`src/rtl/pc_sequencer.sv`:
```
// pc_sequencer: registered program-counter unit that issues one fetch address per cycle.
//
// The next PC is chosen from EX-stage redirects (conditional branch, direct jump or
// jump-register), a hold (stall, fetch back-pressure or boot), or the sequential
// successor. Saturating statistics counters track taken conditional branches and
// all taken redirects.
//
// Optional feature, enabled by defining PC_ALIGN_CHECK_EN:
//   A taken jump-register whose target has nonzero low SH bits is diverted to
//   TRAP_VEC, and misalign pulses for one cycle after the take. When the macro is
//   not defined, the low bits are silently masked and misalign stays 0.
//
// Ports:
//   clk, rst            clock and synchronous active-high reset
//   fetch_ready         imem accepts pc this cycle
//   stall               hazard-unit freeze of the fetch stage
//   ex_valid            EX holds a valid control-flow instruction
//   ex_pc_src           00 seq, 01 cond branch, 10 direct jump, 11 jump-register
//   ex_br_cond          0 EQ, 1 NE, 2 LT, 3 GE, 4 LTU, 5 GEU, 6/7 never taken
//   ex_src_a, ex_src_b  compare operands
//   ex_pc               PC of the EX instruction
//   ex_offset           signed branch offset in instructions
//   ex_jump_index       direct-jump index field
//   ex_jr_target        register jump target
//   pc, pc_valid        fetch request
//   flush               combinational, high in the cycle a redirect is taken
//   taken_cnt           saturating count of taken conditional branches
//   redirect_cnt        saturating count of all taken redirects
//   misalign            one-cycle misaligned jump-register pulse (optional feature)
module pc_sequencer #(
    parameter int                ADDR_W      = 32,
    parameter int                INSTR_BYTES = 4,
    parameter int                JUMP_W      = 26,
    parameter logic [ADDR_W-1:0] RESET_VEC   = {ADDR_W{1'b0}},
    parameter logic [ADDR_W-1:0] TRAP_VEC    = ADDR_W'(32'h0000_0080),
    parameter int                CNT_W       = 16
) (
    input  logic              clk,
    input  logic              rst,
    input  logic              fetch_ready,
    input  logic              stall,
    input  logic              ex_valid,
    input  logic [1:0]        ex_pc_src,
    input  logic [2:0]        ex_br_cond,
    input  logic [ADDR_W-1:0] ex_src_a,
    input  logic [ADDR_W-1:0] ex_src_b,
    input  logic [ADDR_W-1:0] ex_pc,
    input  logic [ADDR_W-1:0] ex_offset,
    input  logic [JUMP_W-1:0] ex_jump_index,
    input  logic [ADDR_W-1:0] ex_jr_target,
    output logic [ADDR_W-1:0] pc,
    output logic              pc_valid,
    output logic              flush,
    output logic [CNT_W-1:0]  taken_cnt,
    output logic [CNT_W-1:0]  redirect_cnt,
    output logic              misalign
);

    localparam int SH = $clog2(INSTR_BYTES);

    // Low address bits that must be zero for an instruction-aligned address.
    localparam logic [ADDR_W-1:0] LOW_MASK  = ADDR_W'(INSTR_BYTES - 1);
    // Bits replaced by {jump_index, SH zeros} in a direct jump.
    localparam logic [ADDR_W-1:0] JIDX_MASK = {ADDR_W{1'b1}} >> (ADDR_W - JUMP_W - SH);
    localparam logic [ADDR_W-1:0] STEP      = ADDR_W'(INSTR_BYTES);
    localparam logic [CNT_W-1:0]  CNT_MAX   = {CNT_W{1'b1}};
    localparam logic [CNT_W-1:0]  CNT_ONE   = {{(CNT_W-1){1'b0}}, 1'b1};

    localparam logic [0:0] ST_BOOT = 1'b0;
    localparam logic [0:0] ST_RUN  = 1'b1;

    logic [ADDR_W-1:0] pc_q, pc_d;
    logic [0:0]        state_q, state_d;
    logic [CNT_W-1:0]  taken_cnt_q, taken_cnt_d;
    logic [CNT_W-1:0]  redirect_cnt_q, redirect_cnt_d;
    logic              misalign_q, misalign_d;

    logic              cond_true_s;
    logic              take_s;
    logic              align_trap_s;
    logic [ADDR_W-1:0] seq_pc_s;
    logic [ADDR_W-1:0] link_s;
    logic [ADDR_W-1:0] br_tgt_s;
    logic [ADDR_W-1:0] j_tgt_s;
    logic [ADDR_W-1:0] jr_tgt_s;
    logic [ADDR_W-1:0] redirect_tgt_s;

    assign seq_pc_s = pc_q + STEP;
    assign link_s   = ex_pc + STEP;
    assign br_tgt_s = link_s + (ex_offset << SH);
    // Keep the upper link bits above the index field, splice in the index.
    assign j_tgt_s  = (link_s & ~JIDX_MASK) | (ADDR_W'(ex_jump_index) << SH);
    assign jr_tgt_s = ex_jr_target & ~LOW_MASK;

`ifdef PC_ALIGN_CHECK_EN
    assign align_trap_s = take_s && (ex_pc_src == 2'b11) &&
                          ((ex_jr_target & LOW_MASK) != {ADDR_W{1'b0}});
`else
    assign align_trap_s = 1'b0;
`endif

    // Branch condition evaluation.
    always_comb begin
        cond_true_s = 1'b0;
        case (ex_br_cond)
            3'd0:    cond_true_s = (ex_src_a == ex_src_b);
            3'd1:    cond_true_s = (ex_src_a != ex_src_b);
            3'd2:    cond_true_s = ($signed(ex_src_a) <  $signed(ex_src_b));
            3'd3:    cond_true_s = ($signed(ex_src_a) >= $signed(ex_src_b));
            3'd4:    cond_true_s = (ex_src_a <  ex_src_b);
            3'd5:    cond_true_s = (ex_src_a >= ex_src_b);
            default: cond_true_s = 1'b0;
        endcase
    end

    // Redirect decision from the EX control-flow source.
    always_comb begin
        take_s = 1'b0;
        case (ex_pc_src)
            2'b01:   take_s = ex_valid && cond_true_s;
            2'b10:   take_s = ex_valid;
            2'b11:   take_s = ex_valid;
            default: take_s = 1'b0;
        endcase
    end

    // Redirect target selection.
    always_comb begin
        redirect_tgt_s = seq_pc_s;
        case (ex_pc_src)
            2'b01:   redirect_tgt_s = br_tgt_s;
            2'b10:   redirect_tgt_s = j_tgt_s;
            2'b11:   redirect_tgt_s = align_trap_s ? TRAP_VEC : jr_tgt_s;
            default: redirect_tgt_s = seq_pc_s;
        endcase
    end

    // Next PC and FSM state; a redirect wins over stall and back-pressure.
    always_comb begin
        pc_d    = pc_q;
        state_d = state_q;
        if (take_s) begin
            pc_d = redirect_tgt_s;
        end else if (stall || !fetch_ready) begin
            pc_d = pc_q;
        end else if (state_q == ST_BOOT) begin
            pc_d = pc_q;
        end else begin
            pc_d = seq_pc_s;
        end
        case (state_q)
            ST_BOOT: state_d = ST_RUN;
            ST_RUN:  state_d = ST_RUN;
            default: state_d = ST_BOOT;
        endcase
    end

    // Saturating statistics counters and the misalign pulse source.
    always_comb begin
        taken_cnt_d    = taken_cnt_q;
        redirect_cnt_d = redirect_cnt_q;
        misalign_d     = align_trap_s;
        if (take_s && (redirect_cnt_q != CNT_MAX)) begin
            redirect_cnt_d = redirect_cnt_q + CNT_ONE;
        end else begin
            redirect_cnt_d = redirect_cnt_q;
        end
        if (take_s && (ex_pc_src == 2'b01) && (taken_cnt_q != CNT_MAX)) begin
            taken_cnt_d = taken_cnt_q + CNT_ONE;
        end else begin
            taken_cnt_d = taken_cnt_q;
        end
    end

    // State registers with synchronous reset.
    always_ff @(posedge clk) begin
        if (rst) begin
            pc_q           <= RESET_VEC;
            state_q        <= ST_BOOT;
            taken_cnt_q    <= {CNT_W{1'b0}};
            redirect_cnt_q <= {CNT_W{1'b0}};
            misalign_q     <= 1'b0;
        end else begin
            pc_q           <= pc_d;
            state_q        <= state_d;
            taken_cnt_q    <= taken_cnt_d;
            redirect_cnt_q <= redirect_cnt_d;
            misalign_q     <= misalign_d;
        end
    end

    assign pc           = pc_q;
    assign pc_valid     = (state_q == ST_RUN);
    assign flush        = take_s && !rst;
    assign taken_cnt    = taken_cnt_q;
    assign redirect_cnt = redirect_cnt_q;
    assign misalign     = misalign_q;

endmodule
```
`config.mk`:
```
export PLATFORM = ihp-sg13g2
export DESIGN_NAME = pc_sequencer
export DESIGN_NICKNAME = d
export VERILOG_FILES = /design/src/rtl/pc_sequencer.sv
export SDC_FILE = /design/constraint.sdc
export NUM_CORES = 1
export LEC_CHECK = 0
export BUFFER_PORTS_ARGS = -buffer_cell sg13g2_buf_2
export CAP_MARGIN = 20
export CORE_MARGIN = 18
export CORE_UTILIZATION = 50
export CTS_CLUSTER_DIAMETER = 150
export DETAILED_ROUTE_END_ITERATION = 7
export HOLD_SLACK_MARGIN = 0.15
export PLACE_DENSITY = 0.79
export SLEW_MARGIN = 20
export SYNTH_ARGS = -nofsm -noshare
export SYNTH_HDL_FRONTEND = slang
export SYNTH_SLANG_ARGS = --single-unit
```
`constraint.sdc`:
```
create_clock -name clk -period 2.4 [get_ports clk]
set_input_delay 0.36 -clock clk [delete_from_list [all_inputs] [get_ports clk]]
set_output_delay 0.36 -clock clk [all_outputs]
set_load 0.02 [all_outputs]
```
==> results of run 1 <==
-- flip-flops by register name, indices dropped and copies added (netlist names) --
signal and count:
taken_cnt 16, pc 32, pc_valid 1, redirect_cnt 16
-- final timing paths --
check,start,end,slack [ps],cells after the start
worst max-delay path,ex_src_b[14],flush,-140,14
worst min-delay path,ex_pc[0],pc[0],250,3
worst max register to register,pc_valid,pc[30],140,12
worst min register to register,pc[0],pc[0],300,2
-- layout make-up --
| class | instances | area share, % |
|---|---|---|
| Clock buffer | 17 | 3.46 |
| Clock inverter | 15 | 0.377 |
| Inverter | 70 | 1.76 |
| Multi-Input combinational cell | 1020 | 50.1 |
| Sequential cell | 65 | 14.7 |
| Tie cell | 66 | 2.21 |
| Timing Repair Buffer | 648 | 27.4 |
-- worst max-delay path, stage by stage --
cell      delay [ps]
buf_2             60
xnor2_1           90
nand4_1          180
or4_1            220
or3_1            190
nor3_2           100
a221oi_1         110
nor4_2           170
xnor2_1          100
a221oi_1         220
buf_8            140
a21o_2           120
nor2_2            50
buf_8             80
-- what timing repair did --
item / 4_1_cts / 5_1_grt
gates resized for setup: 30 / 59
pin swaps: 36 / 75
setup endpoints to repair: 9 / 63
hold endpoints to repair: 0 / 0
setup buffers: 41 / 26
-- kinds of logic after synthesis --
family	after synthesis	share of synthesized area, %
buffers and inverters	169	8.05
AOI/OAI and AO/OA	297	20.4
DFF	65	21.2
other	2	0.0967
xor gates and xnor gates	143	13.8
muxes	27	3.26
and+or+nand+nor	553	33.1
-- report_power, final --
group | switching, mW | internal (mW)
Combinational | 0.563 | 0.519
Sequential | 0.0266 | 1.52
Clock | 0.408 | 1.01
Total | 0.998 | 3.05
-- cells in the mapped netlist (18+ instances only) --
cell | instances | area share, %
dfrbpq_1 | 65 | 21
mux2_1 | 27 | 3.3
and4_1 | 18 | 1.7
xor2_1 | 64 | 6.2
nor4_1 | 20 | 1.5
nor3_1 | 36 | 2.2
a22oi_1 | 38 | 2.7
xnor2_1 | 79 | 7.6
a21oi_1 | 87 | 5.3
nand3_1 | 44 | 2.7
nand4_1 | 28 | 2.0
nand2b_1 | 37 | 2.2
nor2b_1 | 26 | 1.6
buf_1 | 75 | 3.6
o21ai_1 | 111 | 6.7
nor2_1 | 133 | 6.4
and2_1 | 29 | 1.8
a221oi_1 | 45 | 4.4
inv_1 | 70 | 2.5
nand2_1 | 117 | 5.7
-- per-stage QoR --
step	hold slack [ps]	instances	TNS [ps]
6_report	254	1901	-976
5_1_grt	243	1901	-6410
2_1_floorplan	333	1320	-360
3_5_place_dp	287	1814	-12500
3_3_place_gp	286	1814	-10760
4_1_cts	239	1885	-39.8
-- metal layers --
layer / routed length (µm) / GRT usage [%] / vias up
Metal1: - / - / 5634
Metal5: 78 / 0 / -
Metal3: 18200 / 19.2 / 504
Metal4: 3530 / 0.973 / 6
Metal2: 23600 / 34.3 / 4883
==> metrics.log, run 1 <==
[metrics] placement-stage cell area: just under 20000 µm²
[metrics] Initial Utilization: 51.1%
[metrics] share of cells above drive strength 1: approximately 20%
[metrics] number of top-level design ports: approximately 260
[metrics] synthesized netlist cell count: approximately 1300
[metrics] row cnt: 45
[metrics] Final setup violation count: 21
[metrics] number of warnings printed during yosys synthesis: 1
[metrics] placeable core area: roughly 30000 µm²
[metrics] Slew Limit Fails: 0
[metrics] clock input transition at the sequential cells of the worst setup and hold paths: approximately 30 ps
[metrics] pin count of the biggest net entering global routing: 17
[metrics] endpoint required time on the critical path: 2040 ps
[metrics] number of detailed-routing iterations run before antenna repair: 4
[metrics] total power per unit cell area: ~190 nW/µm²
[metrics] dominant register cell in the synthesized netlist: dfrbpq_1
[metrics] clock tree from TritonCTS: done
[metrics] via count: roughly 11000
[metrics] number of different library cells in the post-synthesis netlist: 36
[metrics] final hold viol count: 0
[metrics] Critical Setup Path Class: input port to primary output
[metrics] number of design rule violations left after detail routing: 0
[metrics] fraction of the core area covered by cells at the end of the flow: 73.8%
[metrics] combined flip-flop and latch cell area: 3180 µm²
[metrics] Clock Sink Count: 65
[metrics] Iteration-0 DRC Markers: 784
[metrics] violated checks: max-fanout violations, negative setup slack
[metrics] number of buffers inserted during clock tree synthesis: 17
[metrics] total grt overflow: 0
[metrics] peak supply drop: between 6 and 7 mV
[metrics] WL per Instance: between 20 and 25 µm
[metrics] horizontal die dimension: ~210 µm
[metrics] top fanout value on the critical path: 2
[metrics] routed via count divided by cell count: between 5 and 6
[metrics] Worst Tran Pin Value: about 310 ps
[metrics] crit end category: primary output
[metrics] Filler Cells Inserted: between 1000 and 1500
[metrics] Total Routed Length: roughly 45 mm
[metrics] worst-case headroom to the max-slew limit: between 80 and 90%
[metrics] initial antenna violation count: 0
[metrics] Final Cycle Share: 106%
[metrics] data arrival time of the critical path: between 2000 and 2500 ps
[metrics] leading cell type in the layout, fill and taps excluded: buf_1
[metrics] layout-stage area growth over the synthesis result: 44.4%
[metrics] post-layout minimum cycle time: ~2500 ps
[metrics] HPWL reported at the end of detailed placement: roughly 36 mm
[metrics] highest-count cells in the layout ignoring fill and taps: 339 x buf_1, 268 x buf_2, 128 x nor2_1, 111 x o21ai_1, 107 x nand2_1
[metrics] path type of the worst min-delay path: input port to register
[metrics] total area of multi-input combinational cells: 10900 µm²
[metrics] Well-Tap Cells: 0
[metrics] final worst setup slack: -143 ps
[metrics] placement-stage worst setup slack: -401 ps
[metrics] worst clock skew: approximately 10 ps
[metrics] Root Buffer: buf_8
[metrics] mean cell area of the mapped netlist: between 10 and 15 µm²
[metrics] leakage power: about 640 nW
[metrics] maximum level of the CTS H-tree: 4
[metrics] number of max-fanout violations in the final report: 1
[metrics] weighted congestion reported at the end of routability-driven placement: between 0.5 and 0.6
[metrics] overall power after layout: slightly above 4 mW
[metrics] input/output buffers: between 200 and 300
[metrics] number of antenna cells inserted: 0
[metrics] Seq/Total Area, Yosys: 21.2%
[metrics] vertical die dimension: approximately 210 µm
[metrics] global-route usage over all layers: a little over an eighth
[metrics] RSZ-0062 raised after global routing: yes
[metrics] area of all placed cells without fillers: 21700 µm²
[metrics] post-layout net count: roughly 2100
[metrics] Achievable Freq: 393 MHz
[metrics] Antenna Violating Nets Remaining: 0
[metrics] Die Area: 43800 µm²
[metrics] via count of the first global-routing pass: about 11000
[metrics] Worst setup SP type: input port
[metrics] clock insertion delay at the later pin of the skew report: ~300 ps
[metrics] max-cap violation count: 0
[metrics] Post-CTS Hold Fix Bufs: 0
[metrics] cell area after synthesis: roughly 15000 µm²
[metrics] CTS max path bufs: 2
[metrics] flop and latch count out of synthesis: 65
[metrics] run status: finished, violations left
[metrics] first-pass GRT wire length: ~70 mm
Power figures use the tool's default switching activity.
==> run 2, diff against run 1 <==
- PLACE_DENSITY: 0.79 -> 0.84
==> metrics.log, run 2 (synthesis results as in run 1) <==
[metrics] number of max-fanout violations in the final report: 1 (unchanged)
[metrics] final worst setup slack: -146 ps (-2.99 ps)
[metrics] number of buffers and inverters on the critical path: 4 (+1)
[metrics] Well-Tap Cells: 0 (unchanged)
[metrics] overall power after layout: 4.06 mW (+0.35%)
[metrics] Largest register FFs: 32 (unchanged)
[metrics] startpoint of the most critical register-to-register path: pc_valid
[metrics] Initial Utilization: 51.1% (unchanged)
[metrics] data arrival time of the critical path: 2700 ps (+520 ps)
[metrics] violated checks: max-fanout violations, negative setup slack
[metrics] endpoint required time on the critical path: 2550 ps (+510 ps)
[metrics] number of top-level design ports: 263 (unchanged)
[metrics] Slew Limit Fails: 0 (unchanged)
[metrics] final worst hold slack: 234 ps (-20.0 ps)
[metrics] Root Buffer: buf_8
[metrics] top fanout value on the critical path: 5 (+3)
[metrics] layout-stage area growth over the synthesis result: 43.8%
[metrics] final hold viol count: 0 (unchanged)
[metrics] crit end category: register
[metrics] library cell contributing the largest single delay on the critical path: a22oi_1
[metrics] global-route usage over all layers: 12.9% (-0.25 points)
[metrics] worst-case headroom to the max-slew limit: 88.8% (+1.3 points)
[metrics] worst min-delay path startpoint: rst
[metrics] peak supply drop: 3.75 mV (-42%)
[metrics] pin count of the biggest net entering global routing: 17 (unchanged)
[metrics] input/output buffers: 257 (unchanged)
[metrics] max-cap violation count: 0 (unchanged)
[metrics] startpoint of the most critical setup path: ex_pc[9]
[metrics] placeable core area: 29400 µm² (unchanged)
[metrics] combined flip-flop and latch cell area: 3180 µm² (unchanged)
[metrics] clock input transition at the sequential cells of the worst setup and hold paths: 30 ps (about the same)
[metrics] Antenna Violating Nets Remaining: 0 (unchanged)
[metrics] total Metal4 wirelength after detailed routing: 3.47 mm (-1.6%)
[metrics] Die Area: 43800 µm² (unchanged)
[metrics] number of buffers inserted during clock tree synthesis: 17 (unchanged)
[metrics] post-layout net count: 2071 (-0.62%)
[metrics] maximum level of the CTS H-tree: 4 (unchanged)
[metrics] total grt overflow: 0 (unchanged)
[metrics] Final setup violation count: 16 (-24%)
[metrics] total power per unit cell area: 188 nW/µm² (+0.80%)
[metrics] Metal2 Wirelength: 24.0 mm (+1.7%)
[metrics] Metal3 wire length: 17.7 mm (-2.6%)
[metrics] number of design rule violations left after detail routing: 0 (unchanged)
[metrics] placement-stage cell area: 19800 µm² (+0.33%)
[metrics] clock tree from TritonCTS: done
[metrics] Post-CTS Hold Fix Bufs: 0 (unchanged)
[metrics] Total Routed Length: 45.3 mm (-0.36%)
[metrics] first-pass GRT wire length: 67.7 mm (-1.5%)
[metrics] CTS max path bufs: 2 (unchanged)
[metrics] leakage power: 639 nW (+0.11%)
[metrics] HPWL reported at the end of detailed placement: 36.6 mm (+0.33%)
[metrics] initial antenna violation count: 0 (unchanged)
[metrics] row cnt: 45 (unchanged)
[metrics] Post-Place Cells: 1821 (+0.39%)
[metrics] Worst setup SP type: input port
[metrics] Worst Tran Pin Value: 281 ps (-33.1 ps)
[metrics] highest-count cells in the layout ignoring fill and taps: 322 x buf_1, 272 x buf_2, 129 x nor2_1, 112 x nand2_1, 111 x o21ai_1
[metrics] placement-stage worst setup slack: -354 ps (+46.7 ps)
[metrics] routed via count divided by cell count: 5.86 (+1.1%)
[metrics] number of standard cells in the final layout excluding fillers: 1888 (-0.68%)
[metrics] weighted congestion reported at the end of routability-driven placement: 0.578 (+0.66%)
[metrics] via count of the first global-routing pass: 10200 (-2.6%)
[metrics] number of antenna cells inserted: 0 (unchanged)
[metrics] share of cells above drive strength 1: 19.8% (-0.13 points)
[metrics] vertical die dimension: 209 µm (unchanged)
[metrics] horizontal die dimension: 209 µm (unchanged)
[metrics] via count: 11100 (+0.42%)
[metrics] Achievable Freq: 393 MHz (-0.12%)
[metrics] leading cell type in the layout, fill and taps excluded: buf_1
[metrics] crit path cell chain: buf_2, nand4_1, buf_4, buf_1, nor4_1, or4_1, nand3_1, a22oi_1, and2_1, a221oi_1, or3_1, a22oi_1, a221oi_1, o21ai_1, buf_1, mux2_1, a221oi_1
[metrics] path type of the worst min-delay path: input port to register
[metrics] Largest delay share family, worst path: simple AND/OR/NAND/NOR gates
[metrics] RSZ-0062 raised after global routing: yes
[metrics] Filler Cells Inserted: 1422 (+1.9%)
[metrics] Critical Setup Path Class: input port to register
[metrics] post-layout minimum cycle time: 2550 ps (+2.99 ps)
[metrics] clock insertion delay at the later pin of the skew report: 290 ps (about the same)
[metrics] cell repeated most along the worst path: a221oi_1
[metrics] area of all placed cells without fillers: 21600 µm² (-0.44%)
[metrics] number of detailed-routing iterations run before antenna repair: 5 (+1)
[metrics] Iteration-0 DRC Markers: 923 (+18%)
[metrics] WL per Instance: 24.0 µm (+0.33%)
[metrics] Clock Sink Count: 65 (unchanged)
[metrics] total area of multi-input combinational cells: 10800 µm² (-0.32%)
[metrics] Final Cycle Share: 106% (+0.12 points)
[metrics] worst clock skew: 5.64 ps (-4.70 ps)
[metrics] Worst path max stage delay: 210 ps (about the same)
[metrics] run status: finished, violations left
[run 2: changes by cell type in the layout (fill, tap and decap cells not counted), sizes merged]
cell | previous run | this run
buf | 665 | 652
[run 2: per-stage QoR]
stage | TNS, ps | utilization (%)
floorplan | -360 | -
global placement | -14370 | 67.2
detailed placement | -16260 | 67.2
CTS | -17.9 | 71.1
global route | -6320 | 73.5
finish | -1040 | 73.5
[run 2: final timing paths]
check,end,slack (ps),depth (start not counted)
worst max register to register,pc[30],160,12
worst min-delay path,taken_cnt[15],230,2
worst min register to register,pc[0],300,2
worst max-delay path,pc[31],-150,17
[run 2: repair_timing]
item                                    4_1_cts  5_1_grt
pin swaps                                    22       58
setup buffers                                18       22
endpoints found under the setup margin       24       62
resized for setup                            15       66
[run 2: layout make-up]
| class | instances | area share [%] |
|---|---|---|
| multi-input combinational | 1020 | 50.1 |
| timing repair buffer | 635 | 27.3 |
| sequential | 65 | 14.7 |
| clock buffer | 17 | 3.47 |
| tie | 66 | 2.22 |
| inverter | 70 | 1.76 |
| clock inverter | 15 | 0.378 |
[run 2: where the power goes]
part	internal (mW)	switching (mW)
Sequential	1.52	0.0266
Clock	1.01	0.424
Combinational	0.519	0.562
Total	3.05	1.01
[run 2: per-layer routing]
layer | track usage (%) | up-vias | share of wire, %
Metal5 | 0 | - | 0.091
Metal3 | 18.4 | 542 | 39
Metal4 | 0.572 | 8 | 7.7
Metal1 | - | 5608 | -
Metal2 | 34.7 | 4915 | 53
==> run 3, diff against run 2 <==
- CELL_PAD_IN_SITES_DETAIL_PLACEMENT: unset -> 0
- CELL_PAD_IN_SITES_GLOBAL_PLACEMENT: unset -> 2
- CORE_UTILIZATION: 50 -> 29
- CTS_CLUSTER_DIAMETER: 150 -> 200
- RECOVER_POWER: unset -> 50
==> metrics.log, run 3 (synthesis results as in run 1) <==
[metrics] final hold viol count: 0 (unchanged)
[metrics] Root Buffer: buf_8
[metrics] number of antenna cells inserted: 0 (unchanged)
[metrics] Antenna Violating Nets Remaining: 0 (unchanged)
[metrics] library cell contributing the largest single delay on the critical path: nor4_2
[metrics] violated checks: max-fanout violations, negative setup slack
[metrics] max-cap violation count: 0 (unchanged)
[metrics] cell repeated most along the worst path: buf_1
[metrics] post-layout net count: 2107 (+1.7%)
[metrics] data arrival time of the critical path: 2200 ps (-500 ps)
[metrics] weighted congestion reported at the end of routability-driven placement: 0.529 (-8.6%)
[metrics] Final Cycle Share: 107% (+0.49 points)
[metrics] final-layout setup total negative slack: -283 ps (+753 ps)
[metrics] leakage power: 1890 nW (+190%)
[metrics] Iteration-0 DRC Markers: 589 (-36%)
[metrics] share of cells above drive strength 1: 19.8% (-0.059 points)
[metrics] Largest delay share family, worst path: buffers and inverters
[metrics] number of design rule violations left after detail routing: 0 (unchanged)
[metrics] Total Routed Length: 47.9 mm (+5.8%)
[metrics] Final setup violation count: 6 (-10)
[metrics] highest-count cells in the layout ignoring fill and taps: 377 x buf_1, 239 x buf_2, 123 x nor2_1, 111 x o21ai_1, 104 x nand2_1
[metrics] clock tree from TritonCTS: done
[metrics] Worst setup SP type: input port
[metrics] via count: 10800 (-2.5%)
[metrics] Metal2 Wirelength: 26.5 mm (+10%)
[metrics] Achievable Freq: 391 MHz (-0.46%)
[metrics] run status: finished, violations left
[metrics] endpoint required time on the critical path: 2040 ps (-510 ps)
[metrics] input/output buffers: 257 (unchanged)
[metrics] number of buffers inserted during clock tree synthesis: 17 (unchanged)
[metrics] total power per unit cell area: 185 nW/µm² (-1.6%)
[metrics] top fanout value on the critical path: 2 (-3)
[metrics] via count of the first global-routing pass: 10700 (+4.7%)
[metrics] clock insertion delay at the later pin of the skew report: 290 ps (about the same)
[metrics] Clock Sink Count: 65 (unchanged)
[metrics] Filler Cells Inserted: 3310 (+130%)
[metrics] maximum level of the CTS H-tree: 4 (unchanged)
[metrics] final worst setup slack: -157 ps (-11.7 ps)
[metrics] clock input transition at the sequential cells of the worst setup and hold paths: 30 ps (about the same)
[metrics] WL per Instance: 24.9 µm (+3.8%)
[metrics] overall power after layout: 4.10 mW (+0.95%)
[metrics] number of detailed-routing iterations run before antenna repair: 5 (unchanged)
[metrics] row cnt: 59 (+31%)
[metrics] Worst path max stage delay: 180 ps (-30 ps)
[metrics] initial antenna violation count: 0 (unchanged)
[metrics] Largest register FFs: 32 (unchanged)
[metrics] post-layout minimum cycle time: 2560 ps (+11.7 ps)
[metrics] HPWL reported at the end of detailed placement: 40.4 mm (+10%)
[metrics] layout-stage area growth over the synthesis result: 47.6%
[metrics] worst clock skew: 4.38 ps (-1.27 ps)
[metrics] number of buffers and inverters on the critical path: 10 (+6)
[metrics] first-pass GRT wire length: 71.6 mm (+5.8%)
[metrics] worst-case headroom to the max-slew limit: 86.8% (-2.0 points)
[metrics] Critical Setup Path Class: input port to primary output
[metrics] global-route usage over all layers: 8.81% (-4.1 points)
[metrics] number of standard cells in the final layout excluding fillers: 1924 (+1.9%)
[metrics] CTS max path bufs: 2 (unchanged)
[metrics] Post-Place Cells: 1830 (+0.49%)
[metrics] Slew Limit Fails: 0 (unchanged)
[metrics] Metal3 wire length: 19.6 mm (+11%)
[metrics] peak supply drop: 5.78 mV (+54%)
[metrics] leading cell type in the layout, fill and taps excluded: buf_1
[metrics] horizontal die dimension: 264 µm (+26%)
[metrics] number of max-fanout violations in the final report: 1 (unchanged)
[metrics] Die Area: 69500 µm² (+59%)
[metrics] Initial Utilization: 29.7% (-21 points)
[metrics] pin count of the biggest net entering global routing: 17 (unchanged)
[metrics] number of top-level design ports: 263 (unchanged)
[metrics] top layer in use: Metal4
[metrics] Worst Tran Pin Value: 331 ps (+49.7 ps)
[metrics] Post-CTS Hold Fix Bufs: 0 (unchanged)
[metrics] placeable core area: 50600 µm² (+72%)
[metrics] vertical die dimension: 264 µm (+26%)
[metrics] final worst hold slack: 253 ps (+19.4 ps)
[metrics] crit end category: primary output
[metrics] Well-Tap Cells: 0 (unchanged)
[metrics] path type of the worst min-delay path: input port to register
[metrics] routed via count divided by cell count: 5.61 (-4.3%)
[metrics] RSZ-0062 raised after global routing: yes
[metrics] total Metal4 wirelength after detailed routing: 1.76 mm (-49%)
[metrics] total grt overflow: 0 (unchanged)
[metrics] crit path cell chain: buf_2, xor2_1, nor4_2, buf_1, buf_1, buf_1, buf_1, buf_1, buf_1, o21ai_1, o21ai_1, and2_1, nor4_2, xnor2_1, a221oi_1, buf_2, a21o_1, buf_8, nor2_2, buf_8
## run 3: path summary, 6_finish.rpt
kind | start | endpoint | slack (ps) | cells after the start
max | ex_src_a[22] | flush | -160 | 20
min | ex_pc[0] | pc[0] | 250 | 3
max reg2reg | pc_valid | pc[30] | 140 | 13
min reg2reg | pc[0] | pc[0] | 300 | 2
## run 3: layout make-up
class                   instances  area (µm²)  share of cell area (%)
tie cells                      66         479                    2.16
clock inverters                15        81.6                   0.368
repair buffers                671        6320                    28.5
inverters                      70         381                    1.72
multi-input cells            1020       11000                    49.5
flip-flops and latches         65        3180                    14.4
clock buffers                  17         749                    3.38
## run 3: power by group
| group | switching (mW) | internal (mW) |
|---|---|---|
| Sequential | 0.0265 | 1.52 |
| Combinational | 0.572 | 0.547 |
| Clock | 0.424 | 1.01 |
## run 3: per-stage QoR
step / setup slack (ps) / area [µm²] / utilization (%)
after floorplan: -96.4 / 15600 / -
after global placement: -414 / 19800 / 39.2
after detailed placement: -413 / 19800 / 39.2
after CTS: -200 / 21300 / 42.0
after global routing: -295 / 22200 / 43.8
final: -157 / 22200 / 43.8
## run 3: worst reg2reg max path: cells and delay by family, from the launching register on
| family | cells | stage delay, ps |
|---|---|---|
| buffers and inverters | 1 | 100 |
| xor gates and xnor gates | 1 | 160 |
| AOI/OAI and AO/OA | 2 | 250 |
| and+or+nand+nor | 9 | 1430 |
| DFF | 1 | 180 |
## run 3: timing repair
| item | 4_1_cts | 5_1_grt |
|---|---|---|
| setup buffers | 50 | 34 |
| pin swaps | 41 | 82 |
| setup endpoints to repair | 44 | 63 |
| gates resized for setup | 32 | 102 |
## run 3: metal layers
| metal | up-vias | track usage [%] |
|---|---|---|
| Metal1 | 5676 | - |
| Metal2 | 4834 | 22.8 |
| Metal3 | 284 | 13.4 |
| Metal4 | 0 | 0.0435 |
| Metal5 | - | 0 |
